## src/rtl/ir_nec_pkg.sv

```systemverilog
// Shared types and timing windows for the NEC IR receiver. Windows are in 10 us ticks, inclusive.
package ir_nec_pkg;

    typedef enum logic [2:0] {
        IDLE,
        LEAD_M,
        LEAD_S,
        BIT_M,
        BIT_S,
        STOP,
        RPT_M
    } state_t;

    localparam int LEAD_MARK_MIN  = 800;
    localparam int LEAD_MARK_MAX  = 1000;
    localparam int LEAD_SPACE_MIN = 400;
    localparam int LEAD_SPACE_MAX = 500;
    localparam int RPT_SPACE_MIN  = 180;
    localparam int RPT_SPACE_MAX  = 270;
    localparam int BIT_MARK_MIN   = 40;
    localparam int BIT_MARK_MAX   = 75;
    localparam int ZERO_SPACE_MIN = 40;
    localparam int ZERO_SPACE_MAX = 75;
    localparam int ONE_SPACE_MIN  = 140;
    localparam int ONE_SPACE_MAX  = 200;

    localparam int FRAME_BITS = 32;

    function automatic logic in_win(input int d, input int lo, input int hi);
        return (d >= lo) && (d <= hi);
    endfunction

endpackage

```

## src/rtl/ir_sync_filter.sv

```systemverilog
// Synchronizes the raw IR line, generates the sample tick and glitch-filters the level.
// rise/fall pulse for one clk in the same cycle the filtered level first shows its new value.
module ir_sync_filter #(
    parameter int TICK_DIV     = 500,
    parameter int FILTER_TICKS = 3
) (
    input  logic clk,
    input  logic rst_n,
    input  logic ir,
    output logic tick,
    output logic level,
    output logic rise,
    output logic fall
);

    localparam int PW = (TICK_DIV > 1) ? $clog2(TICK_DIV) : 1;
    localparam int FW = (FILTER_TICKS > 1) ? $clog2(FILTER_TICKS) : 1;

    logic [PW-1:0] pre;
    logic          sync1;
    logic          sync2;
    logic [FW-1:0] fcnt;

    assign tick = (pre == PW'(TICK_DIV - 1));

    always_ff @(posedge clk or negedge rst_n) begin
        if (!rst_n) begin
            pre   <= '0;
            sync1 <= 1'b0;
            sync2 <= 1'b0;
        end else begin
            pre   <= tick ? '0 : pre + 1'b1;
            sync1 <= ir;
            sync2 <= sync1;
        end
    end

    // fcnt counts consecutive tick samples that disagree with the filtered level
    always_ff @(posedge clk or negedge rst_n) begin
        if (!rst_n) begin
            fcnt  <= '0;
            level <= 1'b0;
            rise  <= 1'b0;
            fall  <= 1'b0;
        end else begin
            rise <= 1'b0;
            fall <= 1'b0;
            if (tick) begin
                if (sync2 == level) begin
                    fcnt <= '0;
                end else if (fcnt == FW'(FILTER_TICKS - 1)) begin
                    fcnt  <= '0;
                    level <= sync2;
                    rise  <= sync2;
                    fall  <= ~sync2;
                end else begin
                    fcnt <= fcnt + 1'b1;
                end
            end
        end
    end

endmodule

```

## src/rtl/ir_nec_receiver.sv

```systemverilog
// NEC IR decoder: measures filtered mark/space durations and latches addr/cmd with a level irq until ack.
// Repeat-code decoding is enabled by defining IR_NEC_REPEAT_EN; otherwise repeats abort silently and rpt is 0.
module ir_nec_receiver
    import ir_nec_pkg::*;
#(
    parameter int TICK_DIV     = 500,
    parameter int FILTER_TICKS = 3,
    parameter int CNT_W        = 11
) (
    input  logic        clk,
    input  logic        rst_in,
    input  logic        ir,
    input  logic        ack,
    output logic [15:0] addr,
    output logic [7:0]  cmd,
    output logic        irq,
    output logic        rpt,
    output logic        overrun,
    output logic        err
);

    logic tick, level, rise, fall;

    ir_sync_filter #(
        .TICK_DIV    (TICK_DIV),
        .FILTER_TICKS(FILTER_TICKS)
    ) u_filt (
        .clk  (clk),
        .rst_n(rst_in),
        .ir   (ir),
        .tick (tick),
        .level(level),
        .rise (rise),
        .fall (fall)
    );

    state_t           state, state_nxt;
    logic [CNT_W-1:0] cnt;
    logic [5:0]       bitcnt;
    logic [31:0]      shift;
    logic             sat, edge_p, mark_end, space_end;
    int               dur;
    logic             w_lead_m, w_lead_s, w_rpt_s, w_bit_m, w_zero, w_one;
    logic             shift_en, shift_bit, frame_ok, rpt_ok, err_p, done;

    assign sat       = &cnt;
    assign edge_p    = rise | fall;
    assign mark_end  = edge_p & ~level;
    assign space_end = edge_p & level;
    assign dur       = int'(cnt);

    assign w_lead_m = in_win(dur, LEAD_MARK_MIN, LEAD_MARK_MAX);
    assign w_lead_s = in_win(dur, LEAD_SPACE_MIN, LEAD_SPACE_MAX);
    assign w_rpt_s  = in_win(dur, RPT_SPACE_MIN, RPT_SPACE_MAX);
    assign w_bit_m  = in_win(dur, BIT_MARK_MIN, BIT_MARK_MAX);
    assign w_zero   = in_win(dur, ZERO_SPACE_MIN, ZERO_SPACE_MAX);
    assign w_one    = in_win(dur, ONE_SPACE_MIN, ONE_SPACE_MAX);

    always_ff @(posedge clk or negedge rst_in) begin
        if (!rst_in) state <= IDLE;
        else         state <= state_nxt;
    end

    // A saturated duration counter outside IDLE means an edge never came
    always_comb begin
        state_nxt = state;
        case (state)
            IDLE:   if (space_end) state_nxt = LEAD_M;
            LEAD_M: begin
                if (sat)           state_nxt = IDLE;
                else if (mark_end) state_nxt = w_lead_m ? LEAD_S : IDLE;
            end
            LEAD_S: begin
                if (sat) state_nxt = IDLE;
                else if (space_end) begin
                    state_nxt = IDLE;
                    if (w_lead_s) state_nxt = BIT_M;
`ifdef IR_NEC_REPEAT_EN
                    else if (w_rpt_s) state_nxt = RPT_M;
`endif
                end
            end
            BIT_M: begin
                if (sat) state_nxt = IDLE;
                else if (mark_end) begin
                    if (!w_bit_m)                        state_nxt = IDLE;
                    else if (bitcnt == 6'(FRAME_BITS))   state_nxt = STOP;
                    else                                 state_nxt = BIT_S;
                end
            end
            BIT_S: begin
                if (sat)            state_nxt = IDLE;
                else if (space_end) state_nxt = (w_zero || w_one) ? BIT_M : IDLE;
            end
            STOP:    state_nxt = IDLE;
`ifdef IR_NEC_REPEAT_EN
            RPT_M: begin
                if (sat || mark_end) state_nxt = IDLE;
            end
`endif
            default: state_nxt = IDLE;
        endcase
    end

`ifdef IR_NEC_REPEAT_EN
    logic have_valid;
`endif

    always_comb begin
        err_p     = 1'b0;
        frame_ok  = 1'b0;
        rpt_ok    = 1'b0;
        shift_en  = 1'b0;
        shift_bit = 1'b0;
        case (state)
            LEAD_M: err_p = sat | (mark_end & ~w_lead_m);
            LEAD_S: err_p = sat | (space_end & ~w_lead_s & ~w_rpt_s);
            BIT_M:  err_p = sat | (mark_end & ~w_bit_m);
            BIT_S: begin
                if (sat) begin
                    err_p = 1'b1;
                end else if (space_end) begin
                    shift_en  = w_zero | w_one;
                    shift_bit = w_one;
                    err_p     = ~(w_zero | w_one);
                end
            end
            STOP: begin
                frame_ok = (shift[31:24] == ~shift[23:16]);
                err_p    = ~frame_ok;
            end
`ifdef IR_NEC_REPEAT_EN
            RPT_M: begin
                if (sat) begin
                    err_p = 1'b1;
                end else if (mark_end) begin
                    rpt_ok = w_bit_m & have_valid;
                    err_p  = ~(w_bit_m & have_valid);
                end
            end
`endif
            default: ;
        endcase
    end

    assign done = frame_ok | rpt_ok;

    always_ff @(posedge clk or negedge rst_in) begin
        if (!rst_in) begin
            cnt    <= '0;
            bitcnt <= '0;
            shift  <= '0;
        end else begin
            if (edge_p)            cnt <= '0;
            else if (tick && !sat) cnt <= cnt + 1'b1;
            if (state == LEAD_S)   bitcnt <= '0;
            else if (shift_en)     bitcnt <= bitcnt + 1'b1;
            if (shift_en)          shift <= {shift_bit, shift[31:1]};
        end
    end

    // A completion coinciding with ack counts as the new pending code, not an overrun
    always_ff @(posedge clk or negedge rst_in) begin
        if (!rst_in) begin
            addr    <= '0;
            cmd     <= '0;
            irq     <= 1'b0;
            overrun <= 1'b0;
            err     <= 1'b0;
        end else begin
            err <= err_p;
            if (frame_ok) begin
                addr <= shift[15:0];
                cmd  <= shift[23:16];
            end
            if (done) begin
                irq     <= 1'b1;
                overrun <= ~ack & (overrun | irq);
            end else if (ack) begin
                irq     <= 1'b0;
                overrun <= 1'b0;
            end
        end
    end

`ifdef IR_NEC_REPEAT_EN
    always_ff @(posedge clk or negedge rst_in) begin
        if (!rst_in) begin
            rpt        <= 1'b0;
            have_valid <= 1'b0;
        end else if (frame_ok) begin
            rpt        <= 1'b0;
            have_valid <= 1'b1;
        end else if (rpt_ok) begin
            rpt <= 1'b1;
        end
    end
`else
    assign rpt = 1'b0;
`endif

endmodule

```

## config.mk

```make
export PLATFORM = ihp-sg13g2
export DESIGN_NAME = ir_nec_receiver
export DESIGN_NICKNAME = d
export VERILOG_FILES = /design/src/rtl/ir_nec_pkg.sv /design/src/rtl/ir_sync_filter.sv /design/src/rtl/ir_nec_receiver.sv
export SDC_FILE = /design/constraint.sdc
export NUM_CORES = 1
export LEC_CHECK = 0
export BUFFER_PORTS_ARGS = -buffer_cell sg13g2_buf_2
export CORE_UTILIZATION = 45
export DETAILED_ROUTE_END_ITERATION = 7
export PLACE_DENSITY_LB_ADDON = 0.25
export SYNTH_ARGS = -nofsm -noshare
export SYNTH_HDL_FRONTEND = slang
export SYNTH_SLANG_ARGS = --single-unit
```

## constraint.sdc

```tcl
create_clock -name clk -period 1.34 [get_ports clk]
set_input_delay 0.067 -clock clk [delete_from_list [all_inputs] [get_ports clk]]
set_output_delay 0.067 -clock clk [all_outputs]
set_load 0.005 [all_outputs]
```

==> metrics.md, run 1 <==
| Metric | Value |
|---|---|
| Clock Skews | `4.100 ps` |
| Synth area leaders | `dfrbpq_1, mux2_1, nor2_1, xor2_1, o21ai_1` |
| CTS tree | `built` |
| Max-fanout violation count | `1` |
| Drt first pass iters | `4` |
| Initial antenna violation count | `0` |
| GP Congestion | `0.4509` |
| Diodes inserted | `0` |
| Final WL | `11670 µm` |
| Worst-path clk slew | `40 ps` |
| Crit path DAT | `1510 ps` |
| Leak pwr | `545.5 nW` |
| Sequential cell area fraction in the yosys report | `0.5803` |
| Peak supply drop | `5.102 mV` |
| Net Count, Synth | `392` |
| Reg2Reg Depth | `8` |
| Largest net degree at the start of global routing | `17` |
| Worst r2r src | `cnt[0]` |
| Slew margin rel. | `0.9109` |
| Hpwl dp | `8475 µm` |
| Wl on Metal2 | `6037 µm` |
| CP Max Fanout | `4` |
| Worst setup endpoint | `bitcnt[2]` |
| R2R setup slack | `40 ps` |
| Final setup violation count | `0` |
| Sink Count | `95` |
| Area of the core | `17090 µm²` |
| RSZ-0062 raised after global routing | `yes` |
| Critical Path End Type | `flip-flop` |
| Layout Nets | `509` |
| Design Area, Final | `9290 µm²` |
| # DRC | `0` |
| WL per Instance | `23.16 µm` |
| ANT nets after route | `0` |
| Vias | `3084` |
| HP Class | `input port to async pin` |
| Critical path class | `flip-flop to flip-flop` |
| Tapcell Cnt | `0` |
| Cell Area, Synth | `8020 µm²` |
| Final Hold Fails | `0` |
| Tcrit/Tclk final | `0.9671` |
| Die X | `168.5 µm` |
| Effective utilization at floorplan | `0.4693` |
| Yosys reg bits | `95` |
| Gate Count Post-Synth | `388` |
| Clock tree buffer depth | `2` |
| Max Cap Violations | `0` |
| Vias in the first global route | `3171` |
| P per Cell Area | `586.9 nW/µm²` |
| Primary flip-flop cell chosen by synthesis mapping | `dfrbpq_1` |
| Final Critical Period | `1296 ps` |
| Failing checks | `max-fanout violations` |
| Setup WS pre-CTS | `27.27 ps` |
| Cell accounting for the most synthesized area | `dfrbpq_1` |
| Port bufs | `30` |
| Yosys top cell area share | `0.5803` |
| Clock Root Buffer | `buf_4` |
| DR vias/cell | `6.119` |
| Area after DPL | `8669 µm²` |
| Final Power | `5.452 mW` |
| Setup WS post-layout | `44.15 ps` |
| Mean area per synthesized cell | `20.67 µm²` |
| Max Slew Vio Count | `0` |
| Crit path launch | `cnt[0]` |
| Die Height | `168.5 µm` |
| Tightest Pin Transition | `223.5 ps` |
| DR WL Metal4 | `280 µm` |
| Status | `finished with violations` |
| Critical path launch point type | `flip-flop` |
| Highest Signal Layer | `Metal5` |
| P&R area growth vs syn | `15.84%` |
| CTS Buf Count | `17` |
| Clock Latency Late Sink | `330 ps` |
| Fraction of layout instances using a drive strength above 1 | `0.1687` |
| Core Rows | `34` |
| Capturing point of the worst reg2reg path | `bitcnt[2]` |
| First-pass GRT wire length | `18940 µm` |
| Achievable Freq | `771.7 MHz` |
| Distinct cells, synth | `31` |
| Metal3 WL | `5354 µm` |
| Yosys warns | `1` |
| Worst EP required | `1550 ps` |
| Total GRT Usage | `0.05726` |
| Htree depth | `4` |
| Non-Filler Instances | `504` |
| DRT iter0 DRCs | `103` |
| Die area | `28390 µm²` |
| I/O Pins | `32` |
| Cell Count Post-Placement | `471` |
| Total congestion overflow | `0` |
==> cells in the final DEF, fill, tap and decap left out, types with 3 or more instances in the layout <==
cell type and instances:
nand2_1 17, nor4_2 3, inv_1 16, a21o_1 3, dfrbpq_2 7, buf_1 64, nor2_1 32, o21ai_1 21
a21oi_1 12, a22oi_1 4, nor3_1 12, nor4_1 4, xor2_1 15, or2_1 5, or3_1 5, a221oi_1 3
buf_4 6, dfrbpq_1 88, nand2b_1 11, nand4_1 10, buf_2 40, buf_8 21, mux2_1 57, nand3_1 14
and2_1 6, xnor2_1 10
==> Yosys cell counts (6+ instances only) <==
cell type	number
mux2_1	57
nor3_1	14
buf_2	8
nor4_1	6
nand4_1	10
nand2b_1	11
o21ai_1	21
inv_1	15
buf_8	6
a21oi_1	13
xor2_1	15
nor2_1	33
nand2_1	17
nand3_1	14
dfrbpq_1	95
and2_1	6
xnor2_1	10
==> worst max-delay path, cell delays in order, from the launching register on <==
cell,delay [ps]
dfrbpq_1,180
or3_1,170
a22oi_1,110
a221oi_1,150
buf_2,120
or4_1,220
buf_1,80
xnor2_1,100
nor2_1,50
==> power breakdown <==
part	switching, mW	internal [mW]
clock	0.674	0.901
combinational	0.0406	0.0153
sequential	0.000762	3.82
==> through the flow <==
step | TNS [ps] | util | hold slack (ps)
floorplan | 0 | - | 99.23
global placement | 0 | 0.5073 | 159.3
detailed placement | 0 | 0.5073 | 159.1
CTS | 0 | 0.5325 | 11.29
global route | -87.69 | 0.5436 | 0.3687
finish | 0 | 0.5436 | 11.11
==> worst min path at each step <==
stage	start	to	slack, ps	depth (start not counted)
after floorplan	ir	u_filt.sync1	100	0
after global placement	ir	u_filt.sync1	160	1
after detailed placement	ir	u_filt.sync1	160	1
after CTS	rst_in	u_filt.sync1	10	1
after global routing	rst_in	u_filt.sync1	0.4	1
final	rst_in	u_filt.sync1	10	1
==> flip-flops by register name, indices dropped and copies added (netlist names) <==
register,count
u_filt.sync1,1
cnt,11
state,3
u_filt.rise,1
bitcnt,6
u_filt.level,1
u_filt.sync2,1
err,1
irq,1
shift,32
u_filt.fall,1
overrun,1
u_filt.pre,9
u_filt.fcnt,2
cmd,8
addr,16
==> what timing repair did <==
action | in CTS | in global routing
endpoints found under the hold margin | 3 | 0
setup endpoints to repair | 0 | 38
setup buffers | 0 | 13
hold buffers | 2 | 0
gates resized for setup | 0 | 25
==> kinds of logic after synthesis <==
family,Yosys count,share of synthesized area
mux,57,0.1290
other cells,1,0.0009050
flops,95,0.5803
compound gates,44,0.05405
xor+xnor,25,0.04525
simple gates,133,0.1500
buf+inv,33,0.04050
==> per-layer routing <==
layer	GRT usage	vias to the layer above
Metal4	0	2
Metal2	0.1375	1354
Metal5	0	-
Metal3	0.09584	64
Metal1	-	1664
==> cell type report <==
type / count / area [µm²]
multi-input cells: 259 / 3086
tie cells: 1 / 7.258
inverters: 15 / 81.65
fillers: 893 / 7798
clock buffers: 17 / 391.9
clock inverters: 1 / 5.443
flip-flops and latches: 95 / 4667
repair buffers: 116 / 1051
Power figures use the tool's default switching activity.
==> run 2, diff against run 1 <==
--- a/config.mk
+++ b/config.mk
@@ -11,4 +11,5 @@
 export PLACE_DENSITY_LB_ADDON = 0.25
 export SYNTH_ARGS = -nofsm -noshare
 export SYNTH_HDL_FRONTEND = slang
+export SYNTH_HIERARCHICAL = 1
 export SYNTH_SLANG_ARGS = --single-unit
==> run 2 against run 1 <==
Die area rose by 0.92%. Critical endpoint is now state[1]. Cell count increased by 2.6%. Via count increased by 1.4%. Critical path depth unchanged. The run still ends with max-fanout violations unresolved. Clock-buffer cell count unchanged. First-iteration DRC count is 67% higher. Largest cell class unchanged. Register-to-register slack about the same. Cell area grew 2.7%.
==> metrics.md, run 2 <==
| Metric | Value |
|---|---|
| CP max stage cell | `dfrbpq_2` |
| Cell accounting for the most synthesized area | `dfrbpq_1` |
| Tightest Pin Transition | `260.2 ps (+36.73 ps)` |
| Largest stage delay on the critical path | `200 ps (-20 ps)` |
| I/O Pins | `32 (unchanged)` |
| Final TNS setup | `0 ps (unchanged)` |
| Yosys warns | `4 (+3)` |
| Count leader, synth | `dfrbpq_1` |
| Cell Area, Synth | `8112 µm² (+1.2%)` |
| Tapcell Cnt | `0 (unchanged)` |
| Hold Slack | `69.56 ps (+58.45 ps)` |
| WL per Instance | `23.34 µm (+0.79%)` |
| Area of the core | `17720 µm² (+3.7%)` |
| Tcrit/Tclk final | `0.9605 (-0.006535)` |
| Die Height | `169.3 µm (+0.46%)` |
| Yosys reg bits | `95 (unchanged)` |
| Sequential cell area fraction in the yosys report | `0.5737 (-0.006625)` |
| DR vias/cell | `6.046 (-1.2%)` |
| Cell Count Post-Placement | `472 (+0.21%)` |
| Diodes inserted | `0 (unchanged)` |
| Mean area per synthesized cell | `21.07 µm² (+1.9%)` |
| Final Critical Period | `1287 ps (-8.757 ps)` |
| Setup WS pre-CTS | `-35.48 ps (-62.74 ps)` |
| Max Cap Violations | `0 (unchanged)` |
| Total GRT Usage | `0.05738 (+0.0001244)` |
| DRT iter0 DRCs | `172 (+67%)` |
| Final setup violation count | `0 (unchanged)` |
| CP delay by family, top | `simple AND/OR/NAND/NOR gates` |
| Yosys top cell area share | `0.5737 (-0.006625)` |
| Worst Path Buf+Inv | `2 (unchanged)` |
| Die X | `169.3 µm (+0.46%)` |
| Fraction of layout instances using a drive strength above 1 | `0.1934 (+0.02477)` |
| Worst EP required | `1550 ps (about the same)` |
| RSZ-0062 raised after global routing | `yes` |
| Final Hold Fails | `0 (unchanged)` |
| Port bufs | `30 (unchanged)` |
| Area after DPL | `8725 µm² (+0.65%)` |
| Gate Count Post-Synth | `385 (-0.77%)` |
| Synth area leaders | `dfrbpq_1, mux2_1, xnor2_1, nor2_1, nor3_1` |
| Critical path class | `flip-flop to flip-flop` |
| CTS tree | `built` |
| Die area | `28650 µm² (+0.92%)` |
| Clock Root Buffer | `buf_4` |
| Htree depth | `4 (unchanged)` |
| Crit path DAT | `1500 ps (about the same)` |
| Clock Latency Late Sink | `330 ps (about the same)` |
| Status | `finished with violations` |
| Vias | `3126 (+1.4%)` |
| P&R area growth vs syn | `17.62%` |
| CTS Buf Count | `17 (unchanged)` |
| Effective utilization at floorplan | `0.4579 (-0.01145)` |
| Critical Path End Type | `flip-flop` |
| ANT nets after route | `0 (unchanged)` |
| Primary flip-flop cell chosen by synthesis mapping | `dfrbpq_1` |
| Distinct cells, synth | `36 (+16%)` |
| Max-fanout violation count | `1 (unchanged)` |
| Vias in the first global route | `3195 (+0.76%)` |
| Max reg flops | `32 (unchanged)` |
| HP Class | `input port to async pin` |
| Clock tree buffer depth | `2 (unchanged)` |
| Top flop regs | `shift: 32 flops, addr: 16 flops, cnt: 11 flops` |
| Worst-path clk slew | `40 ps (about the same)` |
| Non-Filler Instances | `517 (+2.6%)` |
| Max Slew Vio Count | `0 (unchanged)` |
| Net Count, Synth | `389 (-0.77%)` |
| Initial antenna violation count | `0 (unchanged)` |
| Drt first pass iters | `4 (unchanged)` |
| Sink Count | `95 (unchanged)` |
| Layout Nets | `522 (+2.6%)` |
| CP Cell Sequence | `buf_8, nand4_1, nor4_2, buf_2, nor2_1, o21ai_1, and2_1, a21oi_1` |
| Biggest register | `shift` |
| Peak supply drop | `6.883 mV (+35%)` |
| Leak pwr | `568.7 nW (+4.3%)` |
| First-pass GRT wire length | `19150 µm (+1.1%)` |
| Achievable Freq | `776.9 MHz (+0.68%)` |
| Setup WS post-layout | `52.90 ps (+8.757 ps)` |
| Critical path launch point type | `flip-flop` |
| GP Congestion | `0.4582 (+1.6%)` |
| Commonest cells after routing, fill and taps aside | `dfrbpq_1, buf_1, mux2_1` |
| Total congestion overflow | `0 (unchanged)` |
| P per Cell Area | `571.5 nW/µm² (-2.6%)` |
| Core Rows | `35 (+2.9%)` |
| Design Area, Final | `9542 µm² (+2.7%)` |
| Largest net degree at the start of global routing | `17 (unchanged)` |
| # DRC | `0 (unchanged)` |
| Slew margin rel. | `0.8962 (-0.01465)` |
| CP Max Fanout | `6 (+2)` |
| Clock Skews | `2.805 ps (-1.294 ps)` |
| Post-synth top cells | `dfrbpq_1, mux2_1, nor2_1` |
| Failing checks | `max-fanout violations` |
| Hpwl dp | `8718 µm (+2.9%)` |
| Most common cell after layout, fill and taps aside | `dfrbpq_1` |
| Final WL | `12070 µm (+3.4%)` |
==> run 2: cell types whose count changed after synthesis, moves of 5 or more <==
cell | before | now
xnor2_1 | 10 | 21
nor3_1 | 14 | 23
o21ai_1 | 21 | 13
xor2_1 | 15 | 7
buf_2 | 8 | 1
nand2b_1 | 11 | 6
nand3_1 | 14 | 9
or3_1 | 5 | 0
==> run 2: logic make-up (layout without fill, tap and decap cells) <==
family          after synthesis  after routing  share of synthesized area
mux                          56             56                     0.1255
other cells                   1              1                  0.0008947
xor+xnor                     28             28                    0.05010
flops                        95             95                     0.5737
compound gates               39             39                    0.04920
buf+inv                      29            161                    0.04451
simple gates                137            137                     0.1561
==> run 2: path summary, 6_finish.rpt <==
check | slack (ps) | from | end | depth (start not counted)
worst max-delay path | 50 | cnt[1] | state[1] | 8
worst min-delay path | 70 | rst_in | shift[26] | 2
worst max register to register | 50 | cnt[1] | state[1] | 8
worst min register to register | 200 | u_filt/sync1 | u_filt/sync2 | 0
max in group asynchronous | 870 | rst_in | addr[0] | 3
min in group clk | 190 | ir | u_filt/sync1 | 2
==> run 2: final cells by class <==
type / count / area, µm²
clock buffer: 17 / 391.9
clock inverter: 1 / 5.443
fill: 963 / 8176
inverter: 16 / 88.91
multi-input combinational: 260 / 3152
sequential: 95 / 4672
tie: 1 / 7.258
timing repair buffer: 127 / 1225
==> run 2: report_power, final <==
group          internal, mW  switching (mW)
Clock                 0.902           0.677
Combinational        0.0146          0.0388
Sequential             3.82         0.00117
==> run 2: layer usage <==
metal / vias up / global-route usage / routed length, µm
Metal5: - / 0 / 0
Metal4: 0 / 0 / 280
Metal3: 62 / 0.09210 / 5090
Metal2: 1390 / 0.1428 / 6698
Metal1: 1674 / - / -
==> run 2: what timing repair did <==
action	CTS	global route
setup buffers	0	25
resized for setup	0	33
pin swaps	1	16
hold buffers	2	0
endpoints found under the setup margin	4	55
hold endpoints to repair	3	0
==> run 2: stage by stage <==
stage	util	total power [mW]
detailed placement	0.4925	3.913
CTS	0.5167	5.497
floorplan	-	3.865
global route	0.5386	5.610
finish	0.5386	5.454
global placement	0.4925	3.912
==> run 3, diff against run 2 <==
==> constraint.sdc (replaced) <==
create_clock -name clk -period 1.49 [get_ports clk]
set_input_delay 0.0745 -clock clk [delete_from_list [all_inputs] [get_ports clk]]
set_output_delay 0.0745 -clock clk [all_outputs]
set_load 0.005 [all_outputs]
==> run 3 against run 2 <==
The flow still finishes with violations (max-fanout violations). Routed wire length shrank 6.8%. Utilization is 2.9 points lower. Die area did not move. Non-clock buffer count shrank 41. Setup slack gained 67 ps. Via count decreased by 7.4%. Largest power group unchanged. Highest routed layer unchanged.
==> metrics.md, run 3 (same netlist as run 2, synthesis figures left out) <==
| Metric | Value |
|---|---|
| Hpwl dp | `8442 µm (-3.2%)` |
| Final Hold Fails | `0 (unchanged)` |
| CP delay by family, top | `compound AO/OA/AOI/OAI gates` |
| RSZ-0062 raised after global routing | `no` |
| Port bufs | `30 (unchanged)` |
| Peak supply drop | `3.117 mV (-55%)` |
| Clock Root Buffer | `buf_4` |
| Tightest Pin Transition | `253.5 ps (-6.660 ps)` |
| Total GRT Usage | `0.05616 (-0.001216)` |
| Die Height | `169.3 µm (unchanged)` |
| WL per Instance | `23.63 µm (+1.2%)` |
| Core Rows | `35 (unchanged)` |
| Failing checks | `max-fanout violations` |
| Final WL | `11250 µm (-6.8%)` |
| Total congestion overflow | `0 (unchanged)` |
| Clk pwr share | `0.289 (about the same)` |
| Initial antenna violation count | `0 (unchanged)` |
| CTS tree | `built` |
| I/O Pins | `32 (unchanged)` |
| DR vias/cell | `6.080 (+0.55%)` |
| Critical path class | `flip-flop to flip-flop` |
| Top flop regs | `shift: 32 flops, addr: 16 flops, cnt: 11 flops` |
| First-pass GRT wire length | `18790 µm (-1.9%)` |
| Max reg flops | `32 (unchanged)` |
| Tapcell Cnt | `0 (unchanged)` |
| Max Slew Vio Count | `0 (unchanged)` |
| Final Critical Period | `1370 ps (+82.89 ps)` |
| NetSw | `0.6400 mW (-11%)` |
| Most common cell after layout, fill and taps aside | `dfrbpq_1` |
| # DRC | `0 (unchanged)` |
| Largest stage delay on the critical path | `240 ps (+40 ps)` |
| Vias | `2894 (-7.4%)` |
| Commonest cells after routing, fill and taps aside | `dfrbpq_1, mux2_1, buf_1` |
| Diodes inserted | `0 (unchanged)` |
| Largest net degree at the start of global routing | `17 (unchanged)` |
| Die X | `169.3 µm (unchanged)` |
| Final setup violation count | `0 (unchanged)` |
| Worst Path Buf+Inv | `1 (-1)` |
| Max Cap Violations | `0 (unchanged)` |
| Drt first pass iters | `4 (unchanged)` |
| CTS Buf Count | `17 (unchanged)` |
| Worst EP required | `1700 ps (+150 ps)` |
| Layout Nets | `481 (-7.9%)` |
| Slew margin rel. | `0.8989 (+0.002656)` |
| Sink Count | `95 (unchanged)` |
| Effective utilization at floorplan | `0.4579 (unchanged)` |
| Vias in the first global route | `3138 (-1.8%)` |
| Switching Share | `0.1306 (-0.0008647)` |
| Crit path DAT | `1580 ps (+80 ps)` |
| GP Congestion | `0.4579 (about the same)` |
| Final TNS setup | `0 ps (unchanged)` |
| Status | `finished with violations` |
| Leak pwr | `596.5 nW (+4.9%)` |
| Achievable Freq | `729.9 MHz (-6.1%)` |
| Critical path launch point type | `flip-flop` |
| Fill cell count | `966 (+0.31%)` |
| Seq pwr share | `0.701 (about the same)` |
| Worst-path clk slew | `30 ps (about the same)` |
| DRT iter0 DRCs | `138 (-20%)` |
| Max-fanout violation count | `1 (unchanged)` |
| CP Cell Sequence | `nor2_1, a21oi_1, a221oi_1, o21ai_1, nand2b_2, buf_2, mux2_1` |
| Fraction of layout instances using a drive strength above 1 | `0.1492 (-0.04426)` |
| Pint | `4.259 mW (-10%)` |
| CP max stage cell | `dfrbpq_1` |
| P per Cell Area | `543.2 nW/µm² (-5.0%)` |
| Combinational share of power | `0.010 (about the same)` |
| Area after DPL | `8513 µm² (-2.4%)` |
| Die area | `28650 µm² (unchanged)` |
| Area of the core | `17720 µm² (unchanged)` |
| ANT nets after route | `0 (unchanged)` |
| Critical Path End Type | `flip-flop` |
| HP Class | `flip-flop to flip-flop` |
| CP Max Fanout | `8 (+2)` |
| Htree depth | `4 (unchanged)` |
| Biggest register | `shift` |
| Tcrit/Tclk final | `0.9195 (-0.04107)` |
| P&R area growth vs syn | `11.21%` |
| Cell Count Post-Placement | `451 (-4.4%)` |
| Clock Skews | `4.817 ps (+2.012 ps)` |
| Clock Latency Late Sink | `330 ps (about the same)` |
| Non-Filler Instances | `476 (-7.9%)` |
| Design Area, Final | `9021 µm² (-5.5%)` |
| Clock tree buffer depth | `2 (unchanged)` |
run 3: path summary, 6_finish.rpt:
path	start	to	slack, ps	cells past startpoint
max	cnt[4]	shift[18]	120	7
min	u_filt/sync1	u_filt/sync2	200	0
max reg2reg	cnt[4]	shift[18]	120	7
min reg2reg	u_filt/sync1	u_filt/sync2	200	0
max in group asynchronous	rst_in	shift[13]	620	4
min in group asynchronous	rst_in	shift[27]	340	2
run 3: cell type report:
| type | instances | area, µm² | share of cell area |
|---|---|---|---|
| Timing Repair Buffer | 86 | 771.1 | 0.08548 |
| Multi-Input combinational cell | 260 | 3104 | 0.3441 |
| Clock inverter | 1 | 5.443 | 0.0006034 |
| Clock buffer | 17 | 391.9 | 0.04344 |
| Inverter | 16 | 87.09 | 0.009654 |
| Sequential cell | 95 | 4654 | 0.5159 |
| Tie cell | 1 | 7.258 | 0.0008045 |
run 3: per-stage QoR:
stage | worst slack [ps] | hold slack (ps) | total power [mW] | utilization
after floorplan | 180.8 | 106.7 | 3.476 | -
after global placement | 72.49 | 169.2 | 3.518 | 0.4805
after detailed placement | 36.91 | 171.0 | 3.519 | 0.4805
after CTS | 28.48 | 193.4 | 4.941 | 0.5057
after global routing | 3.087 | 189.9 | 5.040 | 0.5092
final | 120.0 | 195.2 | 4.900 | 0.5092
run 3: repair_timing:
item / CTS / global route
setup endpoints to repair: 0 / 48
setup buffers: 0 / 4
gates resized for setup: 0 / 2
endpoints found under the hold margin: 5 / 0
hold buffers: 3 / 0
run 3: power groups by stage:
stage | Combinational [mW] | Clock (mW) | Sequential, mW
final | 0.0504 | 1.41 | 3.44
after detailed placement | 0.0470 | 0 | 3.47
after floorplan | 0.00207 | 0 | 3.47
after CTS | 0.0519 | 1.46 | 3.43
after global routing | 0.0564 | 1.55 | 3.43
after global placement | 0.0460 | 0 | 3.47
run 3: per-layer routing:
layer   vias to the layer above  wire length [µm]  track usage
Metal1                     1595                 -            -
Metal2                     1276              6302       0.1414
Metal3                       23              4834      0.08868
Metal4                        0               112    0.0003184
Metal5                        -                 0            0
